==> src/rtl/pipeline_hazard_controller.sv <==
// Stall/flush sequencer for the five-stage pipeline: freezes on data-memory waits,
// bubbles load-use hazards, flushes taken branches, drains on halt, and watches memory timeouts.
module pipeline_hazard_controller #(
  parameter int MEM_TIMEOUT = 15
) (
  input  logic        clk,
  input  logic        rst,
  input  logic [2:0]  idRs,
  input  logic [2:0]  idRt,
  input  logic        idUsesRs,
  input  logic        idUsesRt,
  input  logic        idHalt,
  input  logic        exMemoryRead,
  input  logic        exRegisterWrite,
  input  logic [2:0]  exWriteRegister,
  input  logic        branchTaken,
  input  logic        memAccess,
  input  logic        memStall,
  input  logic        memDone,
  input  logic        wbHalt,
  output logic        pcWriteEnable,
  output logic        ifIdWriteEnable,
  output logic        idExWriteEnable,
  output logic        exMemWriteEnable,
  output logic        memWbWriteEnable,
  output logic        ifIdFlush,
  output logic        idExFlush,
  output logic        memWbFlush,
  output logic [1:0]  state,
  output logic        halted,
  output logic        memError,
  output logic [15:0] stallCycles
);
  typedef enum logic [1:0] {RUN = 2'd0, MEMWAIT = 2'd1, DRAIN = 2'd2, HALTED = 2'd3} stateT;
  typedef enum logic [1:0] {ACT_RUN, ACT_FREEZE, ACT_DRAIN, ACT_IDLE} actionT;

  stateT       stateReg, stateNext;
  actionT      action;
  logic [7:0]  waitReg, waitNext;
  logic        resumeDrainReg, resumeDrainNext;
  logic        memErrorReg, memErrorNext;
  logic [15:0] stallReg;
  logic        loadUse, memBusy, haltSelected;

  assign loadUse = exMemoryRead & exRegisterWrite &
                   ((idUsesRs & (idRs == exWriteRegister)) | (idUsesRt & (idRt == exWriteRegister)));
  assign memBusy = memAccess & memStall & ~memDone;
  assign haltSelected = idHalt & ~branchTaken & ~loadUse;

  // Decide what this cycle does and where the sequencer goes next.
  always_comb begin
    action          = ACT_IDLE;
    stateNext       = stateReg;
    waitNext        = waitReg;
    resumeDrainNext = resumeDrainReg;
    memErrorNext    = memErrorReg;
    case (stateReg)
      RUN, DRAIN: begin
        if (memBusy) begin
          action          = ACT_FREEZE;
          stateNext       = MEMWAIT;
          waitNext        = 8'd1;
          resumeDrainNext = (stateReg == DRAIN);
        end else if (stateReg == DRAIN) begin
          action = ACT_DRAIN;
        end else begin
          action    = ACT_RUN;
          stateNext = haltSelected ? DRAIN : RUN;
        end
      end
      MEMWAIT: begin
        if (!memDone) begin
          action = ACT_FREEZE;
          if (waitReg == 8'(MEM_TIMEOUT)) begin
            memErrorNext = 1'b1;
            stateNext    = HALTED;
          end else begin
            waitNext = waitReg + 8'd1;
          end
        end else if (resumeDrainReg) begin
          action    = ACT_DRAIN;
          stateNext = DRAIN;
        end else begin
          action    = ACT_RUN;
          stateNext = haltSelected ? DRAIN : RUN;
        end
      end
      default: action = ACT_IDLE;
    endcase
    // A halt reaching writeback retires the machine regardless of anything younger.
    if (wbHalt && stateReg != HALTED) stateNext = HALTED;
  end

  always_comb begin
    {pcWriteEnable, ifIdWriteEnable, idExWriteEnable, exMemWriteEnable, memWbWriteEnable} = 5'b11111;
    {ifIdFlush, idExFlush, memWbFlush} = 3'b000;
    case (action)
      ACT_FREEZE: begin
        {pcWriteEnable, ifIdWriteEnable, idExWriteEnable, exMemWriteEnable, memWbWriteEnable} = 5'b00000;
        memWbFlush = 1'b1;
      end
      ACT_DRAIN: begin
        pcWriteEnable   = 1'b0;
        ifIdWriteEnable = 1'b0;
        idExFlush       = 1'b1;
      end
      ACT_IDLE: begin
        {pcWriteEnable, ifIdWriteEnable, idExWriteEnable, exMemWriteEnable, memWbWriteEnable} = 5'b00000;
      end
      default: begin
        if (branchTaken) begin
          ifIdFlush = 1'b1;
          idExFlush = 1'b1;
        end else if (loadUse) begin
          pcWriteEnable   = 1'b0;
          ifIdWriteEnable = 1'b0;
          idExFlush       = 1'b1;
        end
      end
    endcase
  end

  always_ff @(posedge clk or negedge rst) begin
    if (!rst) begin
      stateReg       <= RUN;
      waitReg        <= 8'd0;
      resumeDrainReg <= 1'b0;
      memErrorReg    <= 1'b0;
      stallReg       <= 16'd0;
    end else begin
      stateReg       <= stateNext;
      waitReg        <= waitNext;
      resumeDrainReg <= resumeDrainNext;
      memErrorReg    <= memErrorNext;
      if (!pcWriteEnable && stateReg != HALTED && stallReg != 16'hFFFF)
        stallReg <= stallReg + 16'd1;
    end
  end

  assign state       = stateReg;
  assign halted      = (stateReg == HALTED);
  assign memError    = memErrorReg;
  assign stallCycles = stallReg;
endmodule
==> config.mk <==
export PLATFORM = ihp-sg13g2
export DESIGN_NAME = pipeline_hazard_controller
export DESIGN_NICKNAME = d
export VERILOG_FILES = /design/src/rtl/pipeline_hazard_controller.sv
export SDC_FILE = /design/constraint.sdc
export NUM_CORES = 1
export LEC_CHECK = 0
export BUFFER_PORTS_ARGS = -buffer_cell sg13g2_buf_2
export CELL_PAD_IN_SITES_DETAIL_PLACEMENT = 1
export CELL_PAD_IN_SITES_GLOBAL_PLACEMENT = 2
export CORE_MARGIN = 20
export CORE_UTILIZATION = 31
export DETAILED_ROUTE_END_ITERATION = 16
export PLACE_DENSITY_LB_ADDON = 0.08
export SLEW_MARGIN = 30
export SYNTH_ARGS = -nofsm -noshare
export SYNTH_HDL_FRONTEND = slang
export SYNTH_SLANG_ARGS = --single-unit
==> constraint.sdc <==
create_clock -name clk -period 1.2 [get_ports clk]
set_input_delay 0.24 -clock clk [delete_from_list [all_inputs] [get_ports clk]]
set_output_delay 0.24 -clock clk [all_outputs]
set_load 0.02 [all_outputs]
==> results of run 1 <==
==> timing repair <==
| action | 4_1_cts | 5_1_grt |
|---|---|---|
| setup endpoints to repair | 17 | 28 |
| gates cloned | 0 | 0 |
| setup buffers | 18 | 17 |
| resized for setup | 24 | 25 |
| pin swaps | 11 | 19 |
==> stage by stage <==
step                      TNS (ns)  power, W  hold slack (ns)   util
after CTS                   -0.227   0.00215            0.191  0.427
after global routing         -2.62   0.00225            0.191  0.454
after floorplan                  0   0.00159            0.294      -
after global placement      -0.781   0.00173            0.273  0.382
after detailed placement     -1.23   0.00175            0.276  0.382
final                       -0.366   0.00217            0.201  0.454
==> power breakdown <==
part | switching, W | internal [W]
combinational | 0.000185 | 0.000159
clock | 0.000218 | 0.000183
sequential | 0.0000556 | 0.00137
total | 0.000459 | 0.00171
==> cells in the final DEF, fill, tap and decap left out, types with 2 or more instances in the layout <==
| master | synthesis | layout |
|---|---|---|
| o21ai_1 | 12 | 12 |
| a21o_2 | 1 | 2 |
| buf_4 | 0 | 6 |
| dfrbpq_2 | 0 | 6 |
| nor2b_1 | 4 | 2 |
| nor2_1 | 14 | 9 |
| nand3b_1 | 3 | 3 |
| nand2b_1 | 3 | 3 |
| buf_8 | 2 | 13 |
| a21o_1 | 3 | 2 |
| nor4_1 | 3 | 2 |
| and4_2 | 0 | 2 |
| a221oi_1 | 5 | 5 |
| buf_2 | 0 | 51 |
| a21oi_1 | 9 | 2 |
| nand2_1 | 14 | 12 |
| nand4_1 | 7 | 7 |
| and2_2 | 0 | 2 |
| nor2b_2 | 0 | 2 |
| nand2_2 | 0 | 2 |
| xnor2_1 | 12 | 12 |
| nor2_2 | 0 | 5 |
| mux2_1 | 6 | 6 |
| and2_1 | 13 | 11 |
| nand3_1 | 7 | 7 |
| dfrbpq_1 | 28 | 22 |
| buf_1 | 5 | 41 |
| inv_1 | 6 | 5 |
| xor2_1 | 9 | 9 |
| nor3_1 | 3 | 3 |
| a21oi_2 | 0 | 7 |
| and3_1 | 4 | 3 |
==> registers in the layout, summed over array words and instances (netlist names) <==
register        flops
waitReg             8
state               2
resumeDrainReg      1
memError            1
stallCycles        16
==> per-layer routing <==
layer	wire length, µm	vias up	GRT usage	part of all wire
Metal2	4780	727	0.153	0.63
Metal3	2750	16	0.0717	0.36
Metal4	70	0	0	0.0092
Metal1	-	856	-	-
Metal5	0	-	0	0
==> layout make-up <==
cell class | instances | share of cell area
Clock buffer | 8 | 0.0226
Sequential cell | 28 | 0.331
Multi-Input combinational cell | 137 | 0.373
Timing Repair Buffer | 104 | 0.264
Inverter | 6 | 0.00911
==> final timing paths <==
path,from,end,slack [ns]
setup / recovery,state[0],stallCycles[2],-0.06
hold / removal,wbHalt,state[0],0.20
setup reg to reg,state[0],stallCycles[2],-0.06
hold reg to reg,stallCycles[3],stallCycles[3],0.29
max in group asynchronous,rst,waitReg[6],0.65
min in group asynchronous,rst,stallCycles[15],0.24
==> logic make-up (layout without fill, tap and decap cells) <==
| group | Yosys count | count (layout) |
|---|---|---|
| DFF | 28 | 28 |
| AOI/OAI and AO/OA | 30 | 30 |
| xor gates and xnor gates | 21 | 21 |
| buffers and inverters | 13 | 118 |
| and+or+nand+nor | 80 | 80 |
| muxes | 6 | 6 |
==> impl_summary.log, run 1 <==
INFO  metric proportion_of_layout_cells_with_a_drive_suffix_above_1 = 0.364
INFO  metric gp_congestion = 0.517
INFO  metric synthesis.yosys.warnings = 1
INFO  metric synth_simple_gate_area_share = 0.250
INFO  metric area.growth.synth_to_final = 41.3%
INFO  metric io_buffer_count = 48
INFO  metric multi_input_comb_area = around 1600 µm²
INFO  metric die_width = 138 µm
INFO  metric synth_nets = ~200
INFO  metric syn-cell-area = 2960 µm²
INFO  metric path_clk_slew = 0.05 ns
INFO  metric clock_latency = 0.20 ns
INFO  metric clock_tree.buffer_depth = 2
INFO  metric nets = 303
INFO  metric critical_path.startpoint_type = flip-flop
INFO  metric synthFlopType = dfrbpq_1
INFO  metric report.final.setup_viol = 18
INFO  metric vias_in_the_first_global_route = 1671
INFO  metric synth_xor_xnor_area_share = 0.103
INFO  metric post_dp_cell_area = 3520 µm²
INFO  metric syn_area_per_cell = 16.6 µm²
INFO  metric drv_fanout = 0
INFO  metric design.die.area = 19000 µm²
INFO  metric detail-route-antenna-nets = 0
INFO  metric critical-path-max-stage-delay = 0.23 ns
INFO  metric sequential_cell_area = 1380 µm²
INFO  metric worst_ep_arrival_time = 1.33 ns
INFO  metric clock_tree.root_cell = buf_4
INFO  metric synth.yosys.seq_area_share = 0.464
INFO  metric tap-cell-count = 0
INFO  metric wl = 7610 µm
INFO  metric route.detailed.vias_per_inst = between 5 and 6
INFO  metric grt_use_total = 0.0536
INFO  metric grt_remaining_overflow = 0
INFO  metric num_vias = 1599
INFO  metric initial_utilization = 0.321
INFO  metric die_height = about 140 µm
INFO  metric flops_latches_synth = 28
INFO  metric largest_area_contributor_in_the_netlist = dfrbpq_1
INFO  metric grt_first_pass_wirelength = 11400 µm
INFO  metric post_synth_most_frequent_cells = dfrbpq_1 (28), nand2_1 (14), nor2_1 (14), and2_1 (13)
INFO  metric rsz0062_at_grt = yes
INFO  metric worst_pin_slew = 0.246 ns
INFO  metric fin_area = 4180 µm²
INFO  metric filler_cell_count = 661
INFO  metric critical_path_cell_count = 8
INFO  metric min_path_type = input pin to flip-flop
INFO  metric synthDominantCellAreaShare = 0.464
INFO  metric layout_min_cycle_time = 1.26 ns
INFO  metric run_status = finished with violations
INFO  metric cts_tree = built
INFO  metric data_required_time_at_the_worst_endpoint = 1.28 ns
INFO  metric final_cells = between 200 and 300
INFO  metric yosysMostFrequentCell = dfrbpq_1
INFO  metric place_hpwl = between 5000 and 6000 µm
INFO  metric powerDensity = between 500 and 600 nW/µm²
INFO  metric timing.critical_path.buf_inv = 3
INFO  metric synth_cells = 178
INFO  metric synth_compound_area_frac = 0.107
INFO  metric detail_route.wl_per_cell = 26.9 µm
INFO  metric num_rows = 25
INFO  metric timing.reg2reg.worst_path_depth = 8
INFO  metric synth_area_leaders = dfrbpq_1 (46%), xnor2_1 (5.9%), xor2_1 (4.4%)
INFO  metric clock_sink_count = 28
INFO  metric finalHoldViolations = 0
INFO  metric max-vdd-ir-drop = 0.00487 V
INFO  metric numCtsBuffers = 5
INFO  metric drt_drc_violations_left = 0
INFO  metric achievable-frequency = 795 MHz
INFO  metric cap_viol_max_count = 0
INFO  metric path_max_fanout = 5
INFO  metric violations = setup timing
INFO  metric critPathTopFamily = compound AO/OA/AOI/OAI gates
INFO  metric top_level_ports = 49
INFO  metric synth.mux.area_fraction = 0.0368
INFO  metric grt_start_max_net_pins = 9
INFO  metric hold_depth = 2
INFO  metric yosysUniqueCellTypes = 26
INFO  metric grt_antenna_before_repair = 0
INFO  metric cts_hold_repair.buffers = 0
INFO  metric max_slew_margin = 0.902
INFO  metric post-route-period-util = 1.05
INFO  metric leakagePower = 313 nW
INFO  metric slew_viol_final = 0
INFO  metric coreArea = roughly 9000 µm²
INFO  metric combinational_family_with_the_most_area_after_synthesis = simple AND/OR/NAND/NOR gates
INFO  metric antenna_cells_inserted = 0
INFO  metric drt_first_iter_violations = 72
INFO  metric fin_skew = 0.00244 ns
INFO  metric setup_slack = -0.0579 ns
INFO  metric h-tree-depth = 2
INFO  metric slowest_stage = dfrbpq_2
INFO  metric placed_cells = 243
INFO  metric worst-setup-path-type = flip-flop to flip-flop
INFO  metric endpoint_kind = flip-flop
INFO  metric drtPass1Iterations = 4
INFO  metric timing.critical_path.cells = buf_2 -> nand2b_2 -> a21o_2 -> buf_8 -> buf_1 -> and2_2 -> a221oi_1 -> xor2_1
INFO  metric dpl_worst_slack = -0.158 ns
Note: power is estimated with default switching activity, not from simulation.
==> run 2, diff against run 1 <==
Settings changed: ABC_AREA set to 1, CORE_UTILIZATION 31 to 29.
==> impl_summary.log, run 2 <==
INFO  metric flops_latches_synth = 28
INFO  metric synthesis.yosys.warnings = 1
INFO  metric clock_sink_count = 28
INFO  metric worst_ep_arrival_time = 1.49 ns
INFO  metric data_required_time_at_the_worst_endpoint = 1.28 ns
INFO  metric synth_area_leaders = dfrbpq_1 (50%), nor2_1 (7.1%), xnor2_1 (5.3%)
INFO  metric grt_remaining_overflow = 0
INFO  metric post-route-period-util = 1.18
INFO  metric path_clk_slew = 0.06 ns
INFO  metric setup-tns-final = -4.56 ns
INFO  metric nets = 333
INFO  metric worst_pin_slew = 0.214 ns
INFO  metric clock_tree.root_cell = buf_4
INFO  metric powerDensity = 930 nW/µm²
INFO  metric leakagePower = 301 nW
INFO  metric drt_first_iter_violations = 42
INFO  metric finalHoldViolations = 0
INFO  metric synth_cells = 182
INFO  metric report.final.setup_viol = 32
INFO  metric cap_viol_max_count = 0
INFO  metric die_width = 137 µm
INFO  metric post_dp_cell_area = 3590 µm²
INFO  metric top_level_ports = 49
INFO  metric num_rows = 25
INFO  metric place_hpwl = between 5000 and 6000 µm
INFO  metric num_vias = 1571
INFO  metric grt_first_pass_wirelength = 11400 µm
INFO  metric largest_area_contributor_in_the_netlist = dfrbpq_1
INFO  metric syn-cell-area = 2740 µm²
INFO  metric initial_utilization = 0.299
INFO  metric grt_start_max_net_pins = 9
INFO  metric max-vdd-ir-drop = roughly 0.0055 V
INFO  metric endpoint_kind = flip-flop
INFO  metric final_cell_mix = buf_1 (60), buf_2 (53), dfrbpq_1 (23)
INFO  metric drv_fanout = 0
INFO  metric synthDominantCellAreaShare = 0.500
INFO  metric wl = 7200 µm
INFO  metric gp_congestion = 0.583
INFO  metric area.growth.synth_to_final = 57.1%
INFO  metric synth.yosys.seq_area_share = 0.500
INFO  metric clock_latency = roughly 0.2 ns
INFO  metric proportion_of_layout_cells_with_a_drive_suffix_above_1 = 0.429
INFO  metric total_power = 0.00401 W
INFO  metric cts_hold_repair.buffers = 0
INFO  metric route.detailed.vias_per_inst = 5.04
INFO  metric die_height = 137 µm
INFO  metric worst-setup-path-type = flip-flop to flip-flop
INFO  metric yosysMostFrequentCell = dfrbpq_1
INFO  metric detail-route-antenna-nets = 0
INFO  metric post_synth_most_frequent_cells = dfrbpq_1 (28), nor2_1 (27), inv_1 (23), nand2_1 (19), nand3_1 (13)
INFO  metric synth_nets = 203
INFO  metric violations = setup timing
INFO  metric design.die.area = 18800 µm²
INFO  metric grt_antenna_before_repair = 0
INFO  metric grt_use_total = 0.0527
INFO  metric dpl_worst_slack = -0.207 ns
INFO  metric io_buffer_count = 48
INFO  metric drtPass1Iterations = 4
INFO  metric h-tree-depth = 2
INFO  metric clock_tree.buffer_depth = 2
INFO  metric yosysUniqueCellTypes = 23
INFO  metric drt_drc_violations_left = 0
INFO  metric cts_tree = built
INFO  metric run_status = finished with violations
INFO  metric path_max_fanout = 3
INFO  metric filler_cell_count = around 660
INFO  metric slew_viol_final = 0
INFO  metric numCtsBuffers = 5
INFO  metric setup_slack = -0.214 ns
INFO  metric tap-cell-count = 0
INFO  metric detail_route.wl_per_cell = 23.1 µm
INFO  metric rsz0062_at_grt = yes
INFO  metric most_common_cell_after_layout_fill_and_taps_aside = buf_1
INFO  metric fin_skew = 0.00511 ns
INFO  metric layout_min_cycle_time = 1.41 ns
INFO  metric largest_register_ff_count = 16
INFO  metric vias_in_the_first_global_route = 1768
INFO  metric antenna_cells_inserted = 0
INFO  metric min_path_type = input pin to flip-flop
INFO  metric synthFlopType = dfrbpq_1
INFO  metric achievable-frequency = 707 MHz
INFO  metric max_slew_margin = 0.915
INFO  metric syn_area_per_cell = 15.1 µm²
INFO  metric coreArea = 9160 µm²
INFO  metric fin_area = 4310 µm²
INFO  metric critical_path.startpoint_type = flip-flop
-- run 2: changes by cell type after synthesis, moves of 4 or more --
cell / previous run / this run
inv_1: 6 / 23
nor2_1: 14 / 27
and2_1: 13 / 5
o21ai_1: 12 / 4
mux2_1: 6 / 0
nand3_1: 7 / 13
nor2b_1: 4 / 10
a221oi_1: 5 / 0
nand2_1: 14 / 19
nor3_1: 3 / 8
and3_1: 4 / 0
nand4_1: 7 / 3
-- run 2: repair_timing --
action	in CTS	in global routing
resized for setup	49	34
endpoints found under the setup margin	30	34
setup buffers	19	15
pin swaps	13	14
-- run 2: cell families after synthesis --
family	share of synthesized area
flip-flops	0.500
buffers and inverters	0.0562
XOR/XNOR	0.0899
AO/OA/AOI/OAI	0.0476
AND/OR/NAND/NOR	0.306
-- run 2: final cells by class --
class	count	area, µm²	share of cell area
Sequential cell	28	1380	0.320
Inverter	24	156	0.0362
Timing Repair Buffer	126	1300	0.301
Multi-Input combinational cell	127	1390	0.322
Clock buffer	7	87.1	0.0202
-- run 2: path summary, 6_finish.rpt --
check                          startpoint              end  slack [ns]  cells after the start
min in group asynchronous             rst  stallCycles[13]        0.28                      1
min reg2reg                      memError         memError        0.29                      1
max in group asynchronous             rst       waitReg[0]        0.63                      2
max reg2reg                stallCycles[1]  stallCycles[10]       -0.21                     10
min                                wbHalt         state[1]        0.25                      3
max                        stallCycles[1]  stallCycles[10]       -0.21                     10
-- run 2: per-stage QoR --
stage	hold slack, ns	util	cells
floorplan	0.266	-	182
global placement	0.278	0.392	284
detailed placement	0.277	0.392	284
CTS	0.245	0.443	306
global route	0.249	0.470	312
finish	0.250	0.470	312
-- run 2: critical path, stage by stage (launching register included) --
cell	delay, ns
dfrbpq_2	0.20
nand2_2	0.06
nor3_2	0.09
nand3_1	0.14
nor3_2	0.13
nand3_1	0.14
nor3_2	0.14
nand2b_2	0.11
buf_2	0.11
nand3_1	0.06
nor2b_1	0.11
-- run 2: per-layer routing --
metal | wire [µm] | GRT usage | vias up
Metal2 | 4000 | 0.130 | 711
Metal1 | - | - | 856
Metal4 | 14 | 0 | 0
Metal3 | 3190 | 0.0859 | 4
Metal5 | 0 | 0 | -
-- run 2: power breakdown --
part / internal, W / switching (W) / total (W)
Combinational: 0.00100 / 0.000935 / 0.00194
Sequential: 0.00160 / 0.0000903 / 0.00169
Clock: 0.000173 / 0.000207 / 0.000380
Total: 0.00278 / 0.00123 / 0.00401
==> run 3, diff against run 2 <==
--- a/config.mk
+++ b/config.mk
@@ -14,4 +14,5 @@
 export DETAILED_ROUTE_END_ITERATION = 16
 export PLACE_DENSITY_LB_ADDON = 0.08
+export SETUP_SLACK_MARGIN = 0.5
 export SLEW_MARGIN = 30
 export SYNTH_ARGS = -nofsm -noshare
==> constraint.sdc (replaced) <==
create_clock -name clk -period 1.2 [get_ports clk]
set_input_delay 0.24 -clock clk [delete_from_list [all_inputs] [get_ports clk]]
set_output_delay 0.24 -clock clk [all_outputs]
set_load 0.1 [all_outputs]
==> impl_summary.log, run 3 (synthesized netlist as in run 2, its figures left out) <==
INFO  metric final_cell_mix = buf_1 (66), buf_2 (33), buf_16 (24)
INFO  metric violations = setup timing
INFO  metric cts_hold_repair.buffers = 0
INFO  metric grt_remaining_overflow = 0
INFO  metric io_buffer_count = 48
INFO  metric top_level_ports = 49
INFO  metric die_width = 137 µm
INFO  metric critical-path-max-stage-delay = 0.20 ns
INFO  metric finalHoldViolations = 0
INFO  metric critPathMostFrequentCell = nor3_2
INFO  metric endpoint_kind = flip-flop
INFO  metric leakagePower = 271 nW
INFO  metric die_height = ~140 µm
INFO  metric dr_wl_metal3 = 3170 µm
INFO  metric final_cells = 324
INFO  metric report.final.setup_viol = 29
INFO  metric drt-metal2-wl = 4610 µm
INFO  metric cts_tree = built
INFO  metric drt_drc_violations_left = 0
INFO  metric setup-tns-final = -5.21 ns
INFO  metric clock_tree.buffer_depth = 2
INFO  metric nets = 344
INFO  metric min_path_type = input pin to flip-flop
INFO  metric wl = roughly 7900 µm
INFO  metric numCtsBuffers = 5
INFO  metric coreArea = 9160 µm²
INFO  metric drtPass1Iterations = 4
INFO  metric worst_ep_arrival_time = roughly 1.6 ns
INFO  metric powerDensity = ~1200 nW/µm²
INFO  metric cap_viol_max_count = 0
INFO  metric achievable-frequency = 664 MHz
INFO  metric timing.critical_path.cells = nand2_2 -> nor3_2 -> nand3_1 -> nor3_2 -> nand3_1 -> nor3_2 -> buf_1 -> buf_1 -> and2_1 -> nand2_1 -> xnor2_1
INFO  metric path_max_fanout = 3
INFO  metric max_slew_margin = 0.902
INFO  metric vias_in_the_first_global_route = 1727
INFO  metric fin_skew = 0.00640 ns
INFO  metric route.detailed.vias_per_inst = 5.07
INFO  metric drt_first_iter_violations = 52
INFO  metric rsz0062_at_grt = yes
INFO  metric tap-cell-count = 0
INFO  metric grt_use_total = 0.0539
INFO  metric detail-route-antenna-nets = 0
INFO  metric num_rows = 25
INFO  metric antenna_cells_inserted = 0
INFO  metric place_hpwl = 5460 µm
INFO  metric detail_route.wl_per_cell = 24.2 µm
INFO  metric num_vias = 1644
INFO  metric design.die.area = 18800 µm²
INFO  metric run_status = finished with violations
INFO  metric grt_start_max_net_pins = 9
INFO  metric max-vdd-ir-drop = between 0.01 and 0.015 V
INFO  metric worst_pin_slew = 0.247 ns
INFO  metric post-route-period-util = 1.25
INFO  metric largest_register_ff_count = 16
INFO  metric h-tree-depth = 2
INFO  metric clock_sink_count = 28
INFO  metric most_common_cell_after_layout_fill_and_taps_aside = buf_1
INFO  metric slowest_stage = dfrbpq_2
INFO  metric data_required_time_at_the_worst_endpoint = around 1.3 ns
INFO  metric metal4_length = 79 µm
INFO  metric grt_antenna_before_repair = 0
INFO  metric finish.utilization = 0.576
INFO  metric area.growth.synth_to_final = 92.5%
INFO  metric setup_slack = -0.306 ns
INFO  metric drv_fanout = 0
INFO  metric worst-setup-path-type = flip-flop to flip-flop
INFO  metric placed_cells = around 280
INFO  metric proportion_of_layout_cells_with_a_drive_suffix_above_1 = 0.469
INFO  metric layout_min_cycle_time = around 1.5 ns
INFO  metric dpl_worst_slack = -0.219 ns
INFO  metric slew_viol_final = 0
INFO  metric clock_tree.root_cell = buf_4
INFO  metric critical_path.startpoint_type = flip-flop
INFO  metric path_clk_slew = 0.05 ns
INFO  metric grt_first_pass_wirelength = 11400 µm
INFO  metric gp_congestion = between 0.5 and 0.6
INFO  metric clock_latency = ~0.2 ns
INFO  metric initial_utilization = 0.299
run 3: area by class of cell:
type                            count  area, µm²
Clock buffer                        8       94.3
Sequential cell                    28       1410
Fill cell                         588       3880
Inverter                           24        194
Timing Repair Buffer              137       2230
Multi-Input combinational cell    127       1360
run 3: per-layer routing:
metal   share of wire  global-route usage  vias to the layer above
Metal1              -                   -                      883
Metal3           0.40              0.0817                       12
Metal5              0                   0                        -
Metal4          0.010                   0                        0
Metal2           0.59               0.141                      749
run 3: repair_timing:
item	in CTS	in global routing
gates resized for setup	82	51
endpoints found under the hold margin	0	0
gates cloned	0	0
setup buffers	21	17
pin swaps	8	10
setup endpoints to repair	56	56
run 3: report_power, final:
group	internal (W)	switching (W)
Sequential	0.00162	0.000134
Clock	0.000183	0.000225
Combinational	0.00195	0.00204
Total	0.00376	0.00239
run 3: stage by stage:
| stage | power (W) | hold WS, ns | area, µm² |
|---|---|---|---|
| final | 0.00615 | 0.241 | 5280 |
| after global routing | 0.00640 | 0.232 | 5280 |
| after CTS | 0.00577 | 0.244 | 4830 |
| after detailed placement | 0.00474 | 0.275 | 3940 |
| after global placement | 0.00468 | 0.271 | 3940 |
| after floorplan | 0.00367 | 0.266 | 2930 |
run 3: worst max-delay path: cells and delay by family, from the launching register on:
family | cells | cell delay (ns)
and+or+nand+nor | 8 | 0.89
xor gates and xnor gates | 1 | 0.10
buffers and inverters | 2 | 0.20
DFF | 1 | 0.20
run 3: final timing paths:
path	end	slack [ns]	depth (start not counted)	startpoint
max in group asynchronous	resumeDrainReg	0.60	2	rst
worst max register to register	stallCycles[12]	-0.31	11	stallCycles[0]
worst max-delay path	stallCycles[12]	-0.31	11	stallCycles[0]
min in group asynchronous	stallCycles[4]	0.28	1	rst
worst min register to register	resumeDrainReg	0.30	2	resumeDrainReg
worst min-delay path	state[1]	0.24	3	idHalt
